File: src/rtl/vector_accum_pkg.sv
// -----------------------------------------------------------------------------
// vector_accum_pkg
// Shared types and width helpers for the vector_accum block.
//   state_e      : frame FSM state (ACCUM collects beats, EMIT holds a result)
//   total_width  : width of the cross-lane total, sized so the sum of all lanes
//                  at their maximum value can never overflow
//   count_width  : width of the beat counter, able to hold 0..frame_len
// -----------------------------------------------------------------------------
package vector_accum_pkg;

  typedef enum logic [0:0] {
    ACCUM = 1'b0,
    EMIT  = 1'b1
  } state_e;

  function automatic int total_width(input int acc_width, input int channels);
    return acc_width + $clog2(channels) + 1;
  endfunction

  function automatic int count_width(input int frame_len);
    return $clog2(frame_len + 1);
  endfunction

endpackage

File: src/rtl/vector_accum_lane.sv
// -----------------------------------------------------------------------------
// vector_accum_lane
// One lane of the vector accumulator: accumulator register, adder, carry-out
// detect, sticky per-frame overflow flag and wrap/saturate handling.
// Build option: VECTOR_ACCUM_SATURATE_EN defined -> an overflowing add clamps
// the lane to all-ones (and it stays there, since any further non-zero add
// overflows again); undefined -> the lane wraps modulo 2^ACC_WIDTH.
// Ports:
//   clk, reset_l : clock, asynchronous active-low reset
//   load_zero    : zero accumulator and flag at the next edge (wins over enable)
//   enable       : add in_data to the accumulator at the next edge
//   in_data      : unsigned lane input
//   value        : accumulator as it stands after this cycle's update
//   overflow     : frame overflow flag as it stands after this cycle's update
// -----------------------------------------------------------------------------
module vector_accum_lane #(
  parameter int WIDTH     = 8,
  parameter int ACC_WIDTH = 16
) (
  input  logic                 clk,
  input  logic                 reset_l,
  input  logic                 load_zero,
  input  logic                 enable,
  input  logic [WIDTH-1:0]     in_data,
  output logic [ACC_WIDTH-1:0] value,
  output logic                 overflow
);

  logic [ACC_WIDTH-1:0] acc_r;
  logic [ACC_WIDTH-1:0] acc_nxt_s;
  logic                 ovf_r;
  logic                 ovf_nxt_s;
  logic [ACC_WIDTH:0]   sum_s;
  logic                 carry_s;

  // One extra bit on the adder captures the carry out of the accumulator.
  assign sum_s   = {1'b0, acc_r} + {{(ACC_WIDTH + 1 - WIDTH){1'b0}}, in_data};
  assign carry_s = sum_s[ACC_WIDTH];

  // Next accumulator value and sticky overflow flag.
  always_comb begin
    acc_nxt_s = acc_r;
    ovf_nxt_s = ovf_r;
    if (load_zero) begin
      acc_nxt_s = '0;
      ovf_nxt_s = 1'b0;
    end else if (enable) begin
      if (carry_s) begin
`ifdef VECTOR_ACCUM_SATURATE_EN
        acc_nxt_s = '1;
`else
        acc_nxt_s = sum_s[ACC_WIDTH-1:0];
`endif
        ovf_nxt_s = 1'b1;
      end else begin
        acc_nxt_s = sum_s[ACC_WIDTH-1:0];
        ovf_nxt_s = ovf_r;
      end
    end else begin
      acc_nxt_s = acc_r;
      ovf_nxt_s = ovf_r;
    end
  end

  // Accumulator and flag registers.
  always_ff @(posedge clk or negedge reset_l) begin
    if (!reset_l) begin
      acc_r <= '0;
      ovf_r <= 1'b0;
    end else begin
      acc_r <= acc_nxt_s;
      ovf_r <= ovf_nxt_s;
    end
  end

  assign value    = acc_nxt_s;
  assign overflow = ovf_nxt_s;

endmodule

File: src/rtl/vector_accum.sv
// -----------------------------------------------------------------------------
// vector_accum
// Multi-channel vector accumulator. Accepts CHANNELS-lane beats under
// valid/ready, sums each lane over FRAME_LEN accepted beats, then presents the
// per-lane sums, a full-width cross-lane total and an overflow flag until the
// consumer takes them. No new beat is accepted while a result is pending.
// Build option: VECTOR_ACCUM_SATURATE_EN (see vector_accum_lane) selects lane
// saturation instead of wrap on overflow.
// Ports:
//   clk, reset_l  : clock, asynchronous active-low reset
//   clear         : synchronous frame abort, beats with clear are dropped
//   in_valid/in_ready/in_data   : input beat handshake, lane k at [k*WIDTH +: WIDTH]
//   out_valid/out_ready         : result handshake
//   out_sum       : lane k sum at [k*ACC_WIDTH +: ACC_WIDTH]
//   out_total     : sum of all out_sum lanes
//   out_overflow  : at least one lane overflowed during the frame
// All outputs are driven straight from registers.
// -----------------------------------------------------------------------------
module vector_accum
  import vector_accum_pkg::*;
#(
  parameter int WIDTH     = 8,
  parameter int CHANNELS  = 2,
  parameter int ACC_WIDTH = 16,
  parameter int FRAME_LEN = 4
) (
  input  logic                                          clk,
  input  logic                                          reset_l,
  input  logic                                          clear,
  input  logic                                          in_valid,
  output logic                                          in_ready,
  input  logic [CHANNELS*WIDTH-1:0]                     in_data,
  output logic                                          out_valid,
  input  logic                                          out_ready,
  output logic [CHANNELS*ACC_WIDTH-1:0]                 out_sum,
  output logic [total_width(ACC_WIDTH, CHANNELS)-1:0]   out_total,
  output logic                                          out_overflow
);

  localparam int TOT_W = total_width(ACC_WIDTH, CHANNELS);
  localparam int CNT_W = count_width(FRAME_LEN);

  state_e                        state_r;
  state_e                        state_nxt_s;
  logic [CNT_W-1:0]              cnt_r;
  logic [CNT_W-1:0]              cnt_nxt_s;
  logic                          in_ready_r;
  logic                          out_valid_r;
  logic [CHANNELS*ACC_WIDTH-1:0] out_sum_r;
  logic [TOT_W-1:0]              out_total_r;
  logic                          out_overflow_r;

  logic                          accept_s;
  logic                          last_beat_s;
  logic                          frame_end_s;
  logic                          consume_s;
  logic                          lane_zero_s;
  logic [CHANNELS*ACC_WIDTH-1:0] lane_val_s;
  logic [CHANNELS-1:0]           lane_ovf_s;
  logic [TOT_W-1:0]              total_s;
  logic                          any_ovf_s;

  // clear masks the handshake so a beat presented with it is never counted.
  assign accept_s    = in_valid && in_ready_r && !clear;
  assign last_beat_s = (cnt_r == CNT_W'(FRAME_LEN - 1));
  assign frame_end_s = accept_s && last_beat_s;
  assign consume_s   = (state_r == EMIT) && out_ready && !clear;
  assign lane_zero_s = clear || consume_s;

  for (genvar k = 0; k < CHANNELS; k++) begin : g_lane
    vector_accum_lane #(
      .WIDTH     (WIDTH),
      .ACC_WIDTH (ACC_WIDTH)
    ) u_lane (
      .clk       (clk),
      .reset_l   (reset_l),
      .load_zero (lane_zero_s),
      .enable    (accept_s),
      .in_data   (in_data[k*WIDTH +: WIDTH]),
      .value     (lane_val_s[k*ACC_WIDTH +: ACC_WIDTH]),
      .overflow  (lane_ovf_s[k])
    );
  end

  // Cross-lane total of the post-update lane values, at full width.
  always_comb begin
    total_s   = '0;
    any_ovf_s = |lane_ovf_s;
    for (int k = 0; k < CHANNELS; k++) begin
      total_s = total_s + TOT_W'(lane_val_s[k*ACC_WIDTH +: ACC_WIDTH]);
    end
  end

  // Frame FSM next state and beat counter.
  always_comb begin
    state_nxt_s = state_r;
    cnt_nxt_s   = cnt_r;
    if (clear) begin
      state_nxt_s = ACCUM;
      cnt_nxt_s   = '0;
    end else begin
      case (state_r)
        ACCUM: begin
          if (accept_s) begin
            if (last_beat_s) begin
              state_nxt_s = EMIT;
              cnt_nxt_s   = '0;
            end else begin
              state_nxt_s = ACCUM;
              cnt_nxt_s   = cnt_r + CNT_W'(1);
            end
          end else begin
            state_nxt_s = ACCUM;
            cnt_nxt_s   = cnt_r;
          end
        end
        EMIT: begin
          if (out_ready) begin
            state_nxt_s = ACCUM;
          end else begin
            state_nxt_s = EMIT;
          end
        end
        default: begin
          state_nxt_s = ACCUM;
          cnt_nxt_s   = '0;
        end
      endcase
    end
  end

  // State, handshake flags and result registers.
  always_ff @(posedge clk or negedge reset_l) begin
    if (!reset_l) begin
      state_r        <= ACCUM;
      cnt_r          <= '0;
      in_ready_r     <= 1'b1;
      out_valid_r    <= 1'b0;
      out_sum_r      <= '0;
      out_total_r    <= '0;
      out_overflow_r <= 1'b0;
    end else begin
      state_r     <= state_nxt_s;
      cnt_r       <= cnt_nxt_s;
      in_ready_r  <= (state_nxt_s == ACCUM);
      out_valid_r <= (state_nxt_s == EMIT);
      if (lane_zero_s) begin
        out_sum_r      <= '0;
        out_total_r    <= '0;
        out_overflow_r <= 1'b0;
      end else if (frame_end_s) begin
        out_sum_r      <= lane_val_s;
        out_total_r    <= total_s;
        out_overflow_r <= any_ovf_s;
      end
    end
  end

  assign in_ready     = in_ready_r;
  assign out_valid    = out_valid_r;
  assign out_sum      = out_sum_r;
  assign out_total    = out_total_r;
  assign out_overflow = out_overflow_r;

endmodule

File: config.mk
export PLATFORM = ihp-sg13g2
export DESIGN_NAME = vector_accum
export DESIGN_NICKNAME = d
export VERILOG_FILES = /design/src/rtl/vector_accum_pkg.sv /design/src/rtl/vector_accum_lane.sv /design/src/rtl/vector_accum.sv
export SDC_FILE = /design/constraint.sdc
export NUM_CORES = 1
export LEC_CHECK = 0
export BUFFER_PORTS_ARGS = -buffer_cell sg13g2_buf_2
export CORE_ASPECT_RATIO = 1.5
export CORE_MARGIN = 22
export CORE_UTILIZATION = 28
export CTS_BUF_LIST = sg13g2_buf_8
export CTS_CLUSTER_DIAMETER = 150
export CTS_CLUSTER_SIZE = 8
export DETAILED_ROUTE_END_ITERATION = 10
export MAX_ROUTING_LAYER = Metal4
export PLACE_DENSITY = 0.44
export SYNTH_ARGS = -nofsm -noshare
export SYNTH_HDL_FRONTEND = slang
export SYNTH_SLANG_ARGS = --single-unit
File: constraint.sdc
create_clock -name clk -period 6.3 [get_ports clk]
set_clock_uncertainty 0.15 [all_clocks]
set_input_delay 0.63 -clock clk [delete_from_list [all_inputs] [get_ports clk]]
set_output_delay 0.63 -clock clk [all_outputs]
set_load 0.02 [all_outputs]
# --- Word-level counts from Yosys, hierarchy flattened ---
# Index checks and enable logic that the tools add are counted.
classes:
  addsub: 4
  eq_ne: 2
  muxes: 25
  n_bitwise: 2
  n_reduce_logical: 11
ops:
  columns: ["cell", "n"]
  rows:
  - ["$mux 16", 4]
  - ["$mux 32", 2]
  - ["$mux 18", 2]
  - ["$add 16x8->17", 2]
  - ["$add 16x16->17", 1]
  - ["$mux 1", 12]
  - ["$mux 3", 4]
  - ["$logic_and 1x1->1", 5]
  - ["$reduce_bool 2->1", 2]
  - ["$add 3x1->3 const B", 1]
  - ["$eq 3x2->1 const B", 1]
  - ["$ne 2x2->1 const B", 1]
  - ["$not 1->1", 2]
  - ["$pmux 1 s2", 1]
  - ["$reduce_and 2->1", 1]
  - ["$reduce_or 2->1", 1]
  - ["$logic_not 1->1", 1]
  - ["$logic_or 1x1->1", 1]
word_totals:
  regBits: 90
  input_bits: 21
  out_inout_bits: 53

# --- Depth between registers and ports, before layout ---
# Gate-level depths: netlist (run 1).
logic_depth:
  word_depth: 7
  mapped_depth: 19
  mapped_depth_nobuf: 14

# --- By module ---
# Synthesis (run 1) repeated with hierarchy kept, for this count alone.
hier_totals:
  cells_unflattened: 571
  area_unflattened_um2: 9088.3
modules_own_cells:
  columns: ["module", "n_inst", "cells_each", "area_each_um2"]
  rows:
  - ["vector_accum", 1, 321, 5191.0]
  - ["vector_accum_lane", 2, 125, 1948.6]

# --- Worst setup path after synthesis (run 1) ---
# No wires, ideal clock.
synth_path:
  kind: "input to register"
  startpoint: "in in_data[2]"
  endpoint: "reg out_total_r[15], in the netlist out_total[15]"
  setup_time_ns: 0.138
  arrival_ns: 2.995
  required_ns: 6.012
  slack_ns: 3.016
  path_stages: 17
  n_path_buf: 4
  cell_sequence: "buf_2 a221oi_1 buf_4 a221oi_1 nor3_2 a21oi_2 or4_1 a221oi_1 a221oi_1 a221oi_1 a22oi_1 buf_4 a221oi_1 buf_4 nor2_2 a21o_1 a221oi_1"
synth_between:
  elab_chain_len: 6
synth_rtl:
  columns: ["element", "line_no", "rtl"]
  rows:
  - ["start: declaration", "vector_accum.sv:32", "input logic [CHANNELS*WIDTH-1:0] in_data,"]
  - ["$add 16x8->17", "vector_accum_lane.sv:37", "assign sum_s = {1'b0, acc_r} + {{(ACC_WIDTH + 1 - WIDTH){1'b0}}, in_data};"]
  - ["$mux 16", "vector_accum_lane.sv:47", "end else if (enable) begin"]
  - ["$mux 16", "vector_accum_lane.sv:44", "if (load_zero) begin"]
  - ["$add 16x16->17", "vector_accum.sv:90", "total_s = total_s + TOT_W'(lane_val_s[k*ACC_WIDTH +: ACC_WIDTH]);"]
  - ["$mux 18", "vector_accum.sv:151", "end else if (frame_end_s) begin"]
  - ["$mux 18", "vector_accum.sv:147", "if (lane_zero_s) begin"]
  - ["end signal: assignment", "vector_accum.sv:153", "out_total_r <= total_s;"]
  - ["end: declaration", "vector_accum.sv:50", "logic [TOT_W-1:0] out_total_r;"]
# Every way passes these cells. The select of a mux whose other input is x is not followed.
# A chain may end at the register's enable or synchronous reset.

# --- Worst setup path after layout (run 1) ---
layout_path:
  startpoint: "in in_data[8]"
  endpoint: "reg out_total_r[15], in the netlist out_total[15]"
# Same word-level chain as after synthesis.

==> metrics.txt, run 1 <==
largest family of logic cells by synthesized area simple AND/OR/NAND/NOR gates; Metal4 WL approximately 710 um; Worst Setup End Kind flip-flop; CP max FO 8; Placer Congestion slightly above 0.6; WL per Instance between 30 and 40 um; average cell area after synthesis about 14 um^2; Commonest cells post-synth nor2_1, dfrbpq_1, o21ai_1, nand2_1, inv_1; post-synthesis simple-gate area fraction between 20 and 30%; Mapped Cells around 800; DP Wirelength about 23,000 um; Top Ports 74; CTS Buf Count 17; top sig layer Metal4; routed vias roughly 5,800; GRT Residual Overflow 0; chip width 206 um; final number of hold-violating endpoints 0; die area around 59,000 um^2; clock insertion delay at the later pin of the skew report ~240 ps; PostCTS Resize Cnt 0; Min Hold Slack ~130 ps; hold buffers post-CTS 0; CP Class in -> reg; Well Taps 0; Metal3 WL post-DR ~11,000 um; Cell Rows 64; post-synthesis xor/xnor area fraction 6.58%; Fin Setup TNS 0 ps; core region area just under 40,000 um^2; Slew HR 74.9%; nets@finish 897; initial cell density of the core ~28%; RSZ-0062 raised after global routing no; Yosys reg bits 89; crit path time final between 4000 and 5000 ps; Synth area leaders dfrbpq_1, nor2_1, o21ai_1, xnor2_1, nand2_1; Compound-Gate Fraction of Synth Area between 15 and 20%; Critical Path AT 4090 ps; Ys Warns 1; Reg clk slew, reported paths about 30 ps; Max Freq around 0.24 GHz; register area share after synthesis about two fifths; power per cell area ~120 nW/um^2; Leak 1720 nW; Via-to-Cell Ratio 6.59; Worst-Margin Slew 629 ps; worst endpoint required time around 6300 ps; CTS tree done; postcts setup bufs 0; CTS sink count 89; port bufs between 70 and 80; Max rail drop VDD 1.41 mV; cell taking the most area after synthesis dfrbpq_1; Final ANT Viol Nets 0; Initial DRC Count approximately 340; worst hold path type reg -> reg; mux share of post-synthesis cell area 1.81%; first-pass GRT wire length 42,500 um; final WL around 28,000 um; clock root cell buf_8; syn nets 807; top_reg_cell synth dfrbpq_1; initial antenna violation count 0; startpoint types input pin; Post-Place Cells 857; Max Cap Viol 0; H-tree levels 4; cell with the most instances after synthesis nor2_1; drt pass-1 iters 4; Syn Std Cell Area between 10,000 and 15,000 um^2; Pins Over Slew Limit 0; vias in the first global route just under 6,000; share of post-route cells with drive strength above 1 10.9%; GRT Total Usage 8.97%; status finished, violations left; max-fanout violation count 1; Layout area overhead 9.00%; Tcrit/Tclk final between 60% and 70%; Distinct cells, synth 34; DR DRC count 0; DRT Metal2 WL around 16,000 um; failing checks max-fanout violations; Setup-failing EPs final 0; diodes inserted 0; Yosys top cell area share between 30% and 40%; Die H between 200 and 300 um; Post-Layout Cell Count around 880; largest net degree at the start of global routing 17; clock buffer depth 2
-- metal layers --
layer   vias up  global-route usage, %
Metal1     2963                      -
Metal2     2737                   17.8
Metal3      102                   9.06
Metal4        0                 0.0226
Metal5        -                      -
-- flip-flops by register name, summed over array words and instances, names as in the netlist --
signal and flops:
in_ready 1, out_valid 1, out_overflow 1, out_sum 32
g_lane.u_lane.ovf_r 2, out_total 17, cnt_r 3, g_lane.u_lane.acc_r 32
-- area by class of cell --
| cell class | instances | area [um^2] |
|---|---|---|
| tie | 1 | 7.26 |
| multi-input combinational | 587 | 5860 |
| timing repair buffer | 132 | 1090 |
| clock buffer | 17 | 401 |
| fill | 2708 | 27100 |
| sequential | 89 | 4360 |
| clock inverter | 7 | 38.1 |
| inverter | 48 | 261 |
-- cell families after synthesis --
kind of cell              after synthesis
and+or+nand+nor                       355
AOI/OAI and AO/OA                     171
buffers and inverters                 109
DFF                                    89
xor gates and xnor gates               50
muxes                                  11
other                                   1
-- stage by stage --
step                util, %  setup slack (ps)  cell area [um^2]  power [mW]
global placement       29.6              1940             11600        1.07
global route           30.7              1770             12000        1.48
floorplan                 -              3020             11000       0.993
detailed placement     29.6              1880             11600        1.07
CTS                    30.7              2130             12000        1.43
finish                 30.7              2160             12000        1.42
-- worst max-delay path, stage by stage --
cell      delay [ps]
buf_2            100
a22oi_1          200
o21ai_1          440
a21o_2           240
nand3_1          140
and4_1           140
or4_1            170
a221oi_1         250
a221oi_1         190
a221oi_1         370
a22oi_1          270
a221oi_1         500
nor2_2           170
a21o_1           150
a221oi_1         120
-- path summary, 6_finish.rpt --
path                            slack, ps  depth (start not counted)                                start                                to
max in group asynchronous            4570                          5                              reset_l  g_lane[0].u_lane.ovf_r$_DFF_PN0_
worst min-delay path                  130                          2             out_total[0]$_DFFE_PN0P_          out_total[0]$_DFFE_PN0P_
worst max register to register       2350                         14  g_lane[1].u_lane.acc_r[0]$_DFF_PN0_         out_total[15]$_DFFE_PN0P_
worst max-delay path                 2160                         15                           in_data[8]         out_total[15]$_DFFE_PN0P_
min in group asynchronous             480                          1                              reset_l           out_sum[15]$_DFFE_PN0P_
worst min register to register        130                          2             out_total[0]$_DFFE_PN0P_          out_total[0]$_DFFE_PN0P_
-- cell usage in the layout, fill, tap and decap left out, drive strengths merged --
cell type	netlist	routed
buf	61	149
nor2	102	102
dfrbpq	89	89
o21ai	66	66
nand2	64	64
inv	48	55
a21oi	47	47
nand3	41	41
xnor2	34	34
nor3	29	29
a221oi	28	28
and2	24	24
nand2b	21	21
a21o	17	17
nand4	16	16
xor2	16	16
a22oi	13	13
mux2	11	11
nor2b	9	9
nor4	9	9
or4	8	8
or2	7	7
or3	7	7
and4	7	7
nand3b	6	6
and3	5	5
tielo	1	1
-- report_power, final --
part / internal, mW / switching, mW
Clock: 0.200 / 0.153
Combinational: 0.0868 / 0.150
Sequential: 0.806 / 0.0195
Total: 1.09 / 0.322
Note: power is estimated with default switching activity, not from simulation.
==> run 2, diff against run 1 <==
clock period = 3.9 ns   (was 6.3 ns; I/O delays follow)
==> run 2 against run 1 <==
The run still ends with max-fanout violations unresolved. Sequential share of layout area down 0.40 points. Final cell count up 2.0%. Hold slack worse by 3.2 ps. Register-to-register slack worse by 1800 ps. Critical path type is now reg -> reg.
==> metrics.txt, run 2 (synthesis gave the netlist of run 1 again) <==
Tcrit/Tclk final between 80% and 90%; Min Hold Slack 131 ps; CP Class reg -> reg; chip width 206 um; final number of hold-violating endpoints 0; Post-Place Cells 875; Leak 1710 nW; Top Usage Layer GRT Metal2; CP max FO 8; H-tree levels 4; GRT Total Usage under 10%; cell chain of the critical path and2_1 -> a221oi_1 -> nor3_1 -> nor4_1 -> nor4_1 -> a221oi_1 -> nand3_1 -> and3_1 -> nor4_1 -> a22oi_1 -> a221oi_1 -> buf_1 -> nor2_2 -> a21o_1 -> a221oi_1; power per cell area 188 nW/um^2; startpoint types flip-flop; CTS tree done; status finished, violations left; most frequent cells in the layout nor2_1, dfrbpq_1, buf_1; commonest non-fill, non-tap cell in the layout nor2_1; Metal3 Use GR a little under a tenth; Worst Setup End Kind flip-flop; CP top delay family simple AND/OR/NAND/NOR gates; vias in the first global route approximately 6,100; routed vias roughly 5,800; initial antenna violation count 0; postcts setup bufs 0; GRT Residual Overflow 0; initial cell density of the core between 20 and 30%; CP most frequent cell a221oi_1; Buf/Inv on CP 1; clock insertion delay at the later pin of the skew report 250 ps; Worst-Margin Slew approximately 410 ps; RSZ-0062 raised after global routing no; worst endpoint required time between 3000 and 4000 ps; CTS sink count just under 90; Reg clk slew, reported paths roughly 30 ps; Max Cap Viol 0; Fill cells between 2,000 and 3,000; hold buffers post-CTS 0; nets@finish a little over 900; Cell Rows 64; CTS Buf Count 17; crit path max-delay cell type nor4_1; Max Freq 0.295 GHz; Post-Layout Cell Count 899; slowest stage delay, CP 350 ps; clock root cell buf_8; WL per Instance between 30 and 40 um; Metal4 Track Usage GR less than 1%; die area just under 60,000 um^2; crit path time final approximately 3400 ps; diodes inserted 0; Fin Setup TNS 0 ps; Top Ports between 70 and 80; Layout area overhead 10.2%; failing checks max-fanout violations; Pins Over Slew Limit 0; Via-to-Cell Ratio roughly 6.5; Critical Path AT ~3300 ps; port bufs 72; first-pass GRT wire length 42,800 um; Final ANT Viol Nets 0; largest net degree at the start of global routing 17; Setup-failing EPs final 0; DP Wirelength approximately 23,000 um; worst hold path type reg -> reg; DR DRC count 0; Placer Congestion a little over 0.6; clock buffer depth 2; final WL approximately 28,000 um; drt pass-1 iters 4; GR Util Metal2 about 17%; Initial DRC Count 322; core region area approximately 39,000 um^2; Max rail drop VDD around 3.6 mV; Die H roughly 290 um; Well Taps 0; share of post-route cells with drive strength above 1 around 11%; PostCTS Resize Cnt 0; max-fanout violation count 1; Slew HR between 80% and 90%
[run 2: cell type report]
| cell class | count | area, um^2 | area share [%] |
|---|---|---|---|
| clock buffers | 17 | 401 | 3.30 |
| flip-flops and latches | 89 | 4360 | 35.9 |
| tie cells | 1 | 7.26 | 0.0597 |
| multi-input cells | 587 | 5860 | 48.2 |
| clock inverters | 7 | 38.1 | 0.314 |
| repair buffers | 150 | 1220 | 10.1 |
| inverters | 48 | 261 | 2.15 |
[run 2: worst register-to-register path: stages (launching register included)]
cell	delay, ps
dfrbpq_1	230
and2_1	140
a221oi_1	250
nor3_1	190
nor4_1	350
nor4_1	120
a221oi_1	330
nand3_1	250
and3_1	140
nor4_1	190
a22oi_1	170
a221oi_1	160
buf_1	200
nor2_2	100
a21o_1	130
a221oi_1	140
[run 2: power by group]
part | internal (mW) | switching, mW
Clock | 0.323 | 0.246
Sequential | 1.30 | 0.0303
Combinational | 0.145 | 0.240
[run 2: worst paths after layout]
check                                                         start                                    to  slack [ps]  cells past startpoint
worst max-delay path            g_lane[0].u_lane.acc_r[0]$_DFF_PN0_             out_total[15]$_DFFE_PN0P_         510                     15
worst min-delay path                       out_total[5]$_DFFE_PN0P_              out_total[5]$_DFFE_PN0P_         130                      2
worst max register to register  g_lane[0].u_lane.acc_r[0]$_DFF_PN0_             out_total[15]$_DFFE_PN0P_         510                     15
worst min register to register             out_total[5]$_DFFE_PN0P_              out_total[5]$_DFFE_PN0P_         130                      2
max in group asynchronous                                   reset_l  g_lane[0].u_lane.acc_r[14]$_DFF_PN0_        2390                      5
min in group asynchronous                                   reset_l                out_sum[0]$_DFFE_PN0P_         190                      1
[run 2: routing by layer]
| layer | share of wire [%] | wire, um |
|---|---|---|
| Metal5 | 0 | 0 |
| Metal4 | 3.3 | 924 |
| Metal3 | 40 | 11200 |
| Metal2 | 57 | 15800 |
[run 2: per-stage QoR]
step                      setup WS (ps)  util [%]  area (um^2)  total power, mW
after global placement              339      29.9        11700             1.74
after CTS                           506      31.0        12100             2.31
final                               510      31.0        12100             2.29
after global routing                132      31.0        12100             2.39
after detailed placement            317      29.9        11700             1.74
after floorplan                     856         -        11000             1.60
==> run 3, diff against run 2 <==
--- a/config.mk
+++ b/config.mk
@@ -6,4 +6,5 @@
 export NUM_CORES = 1
 export LEC_CHECK = 0
+export ABC_AREA = 1
 export BUFFER_PORTS_ARGS = -buffer_cell sg13g2_buf_2
 export CORE_ASPECT_RATIO = 1.5
@@ -15,5 +16,5 @@
 export DETAILED_ROUTE_END_ITERATION = 10
 export MAX_ROUTING_LAYER = Metal4
-export PLACE_DENSITY = 0.44
+export PLACE_DENSITY = 0.45
 export SYNTH_ARGS = -nofsm -noshare
 export SYNTH_HDL_FRONTEND = slang
--- a/constraint.sdc
+++ b/constraint.sdc
@@ -3,3 +3,3 @@
 set_input_delay 0.39 -clock clk [delete_from_list [all_inputs] [get_ports clk]]
 set_output_delay 0.39 -clock clk [all_outputs]
-set_load 0.02 [all_outputs]
+set_load 0.1 [all_outputs]
==> run 3 against run 2 <==
The flow still finishes with violations (max-fanout violations). Routed wire length fell by 35%. Critical path depth is 9 higher. First-iteration DRC count decreased by 58%. Power shrank 0.70%. Count of clock-buffer cells in the layout is the same. Combinational power shrank 3%. Sequential power about the same. Non-clock buffer count is 41 lower. Sequential cell count is the same.
==> metrics.txt, run 3 <==
vias in the first global route about 4,200; H-tree levels 4; postcts setup bufs 0; crit path time final 2980 ps; Mapped Cells 600; CTS sink count 89; die area between 40,000 and 50,000 um^2; Reg clk slew, reported paths 30 ps; Max Freq about 0.34 GHz; nets@finish 730; max-fanout violation count 1; Ys Warns 1; combinational share of power between 15 and 20%; Tcrit/Tclk final 76.4%; most frequent cells in the layout nand2_1, dfrbpq_1, inv_1; Distinct cells, synth 29; DR DRC count 0; CP Class in -> reg; initial cell density of the core between 20 and 30%; Worst Setup End Kind flip-flop; Via-to-Cell Ratio around 5.6; Clock Power Share between 20% and 30%; chip width between 150 and 200 um; Setup-failing EPs final 0; Post-Layout Cell Count 714; CP max FO 7; DP Wirelength ~15,000 um; final number of hold-violating endpoints 0; Slew HR between 80 and 90%; status finished, violations left; Pint 1.72 mW; largest net degree at the start of global routing 17; port bufs a little over 70; Layout area overhead 14.0%; GRT Residual Overflow 0; Final ANT Viol Nets 0; Syn Std Cell Area about 8700 um^2; register area share after synthesis 50.4%; Top Ports 74; Placer Congestion around 0.62; worst hold path type reg -> reg; clock buffer depth 2; CTS tree done; Yosys top cell area share between 50% and 60%; WL per Instance about 25 um; Reg power frac about three fifths; commonest non-fill, non-tap cell in the layout nand2_1; GR Util Metal2 14.0%; GRT Total Usage under 10%; Max Cap Viol 0; Fin Setup TNS 0 ps; Post-Place Cells a little under 700; Synth area leaders dfrbpq_1, nand2_1, inv_1, a21oi_1, o21ai_1; Metal4 Track Usage GR less than 1%; post-layout util around 33%; worst endpoint required time slightly below 4000 ps; Yosys reg bits about 90; Cell Rows 56; cell with the most instances after synthesis nand2_1; failing checks max-fanout violations; total power about 2.3 mW; Commonest cells post-synth nand2_1, dfrbpq_1, inv_1, nor2_1, a21oi_1; core region area approximately 30,000 um^2; first-pass GRT wire length roughly 28,000 um; Worst-Margin Slew 290 ps; clock root cell buf_8; routed vias ~4,000; top_reg_cell synth dfrbpq_1; Top Usage Layer GRT Metal2; drt pass-1 iters 4; cell taking the most area after synthesis dfrbpq_1; average cell area after synthesis between 10 and 15 um^2; Critical Path Start in_valid; Die H about 260 um; RSZ-0062 raised after global routing no; Initial DRC Count 136; Leak about 1300 nW; Critical Path AT about 2900 ps; initial antenna violation count 0; P_sw between 0.5 and 0.6 mW; Fill cells a little over 2,000; diodes inserted 0; PostCTS Resize Cnt 0; Metal3 Use GR 7.49%; clock insertion delay at the later pin of the skew report between 200 and 250 ps; worst r2r src in_ready$_DFF_PN1_; Max rail drop VDD between 3 and 4 mV; syn nets just over 600; CTS Buf Count 17; final WL approximately 18,000 um; share of post-route cells with drive strength above 1 17.2%; Well Taps 0; min-delay src cnt_r[1]$_DFFE_PN0P_; Sw Ratio 24.1%; power per cell area between 200 and 250 nW/um^2; startpoint types input pin; Pins Over Slew Limit 0; hold buffers post-CTS 0
==> run 3: cells by family (layout without fill, tap and decap cells) <==
| kind of cell | Yosys count | after routing | synth area share (%) |
|---|---|---|---|
| AND/OR/NAND/NOR | 287 | 287 | 27.6 |
| buffers and inverters | 99 | 213 | 6.81 |
| other | 1 | 1 | 0.0839 |
| AO/OA/AOI/OAI | 94 | 94 | 10.0 |
| XOR/XNOR | 28 | 28 | 4.70 |
| flip-flops | 89 | 89 | 50.4 |
| multiplexers | 2 | 2 | 0.419 |
==> run 3: cell type report <==
| class | count | area [um^2] | share of cell area [%] |
|---|---|---|---|
| Clock buffer | 17 | 401 | 4.06 |
| Clock inverter | 7 | 38.1 | 0.386 |
| Inverter | 80 | 439 | 4.45 |
| Multi-Input combinational cell | 411 | 3700 | 37.5 |
| Sequential cell | 89 | 4360 | 44.2 |
| Tie cell | 1 | 7.26 | 0.0736 |
| Timing Repair Buffer | 109 | 922 | 9.34 |
==> run 3: stage by stage <==
step / setup slack, ps / area [um^2] / hold WS (ps)
after floorplan: 1380 / 8650 / 107
after global placement: 789 / 9430 / 123
after detailed placement: 690 / 9430 / 125
after CTS: 925 / 9860 / 134
after global routing: 623 / 9860 / 146
final: 919 / 9860 / 131
==> run 3: path summary, 6_finish.rpt <==
check,endpoint,slack [ps],cells after the start
setup reg to reg,out_total[15]$_DFFE_PN0P_,930,24
max in group asynchronous,cnt_r[1]$_DFFE_PN0P_,2580,4
setup / recovery,out_total[15]$_DFFE_PN0P_,920,24
hold / removal,cnt_r[1]$_DFFE_PN0P_,130,2
min in group asynchronous,out_total[16]$_DFFE_PN0P_,200,1
hold reg to reg,cnt_r[1]$_DFFE_PN0P_,130,2
==> run 3: power by group through the flow <==
| stage | sequential [mW] | clock [mW] | combinational [mW] |
|---|---|---|---|
| 6_report | 1.33 | 0.567 | 0.374 |
| 5_1_grt | 1.34 | 0.614 | 0.405 |
| 4_1_cts | 1.33 | 0.581 | 0.380 |
| 3_5_place_dp | 1.34 | 0 | 0.378 |
| 3_3_place_gp | 1.34 | 0 | 0.378 |
| 2_1_floorplan | 1.48 | 0 | 0.134 |
==> run 3: routing by layer <==
metal	share of wire, %	wire length (um)
Metal2	58	10600
Metal3	41	7380
Metal4	1.1	197
Metal5	0	0
==> run 3: critical path: stages <==
cell	delay [ps]
buf_2	60
nand2_2	110
nor2_1	270
buf_1	170
buf_1	180
buf_1	150
inv_1	90
nor2_1	110
nand3_1	170
nor2_2	110
nand2_2	70
nor2b_2	120
nand2_1	80
xnor2_1	150
nand2_2	100
nand2_2	60
nand2_2	70
nor2_2	50
nand3_1	130
nand3_1	100
nand2_1	60
nand2_1	40
nand3_1	60
nand2_1	40
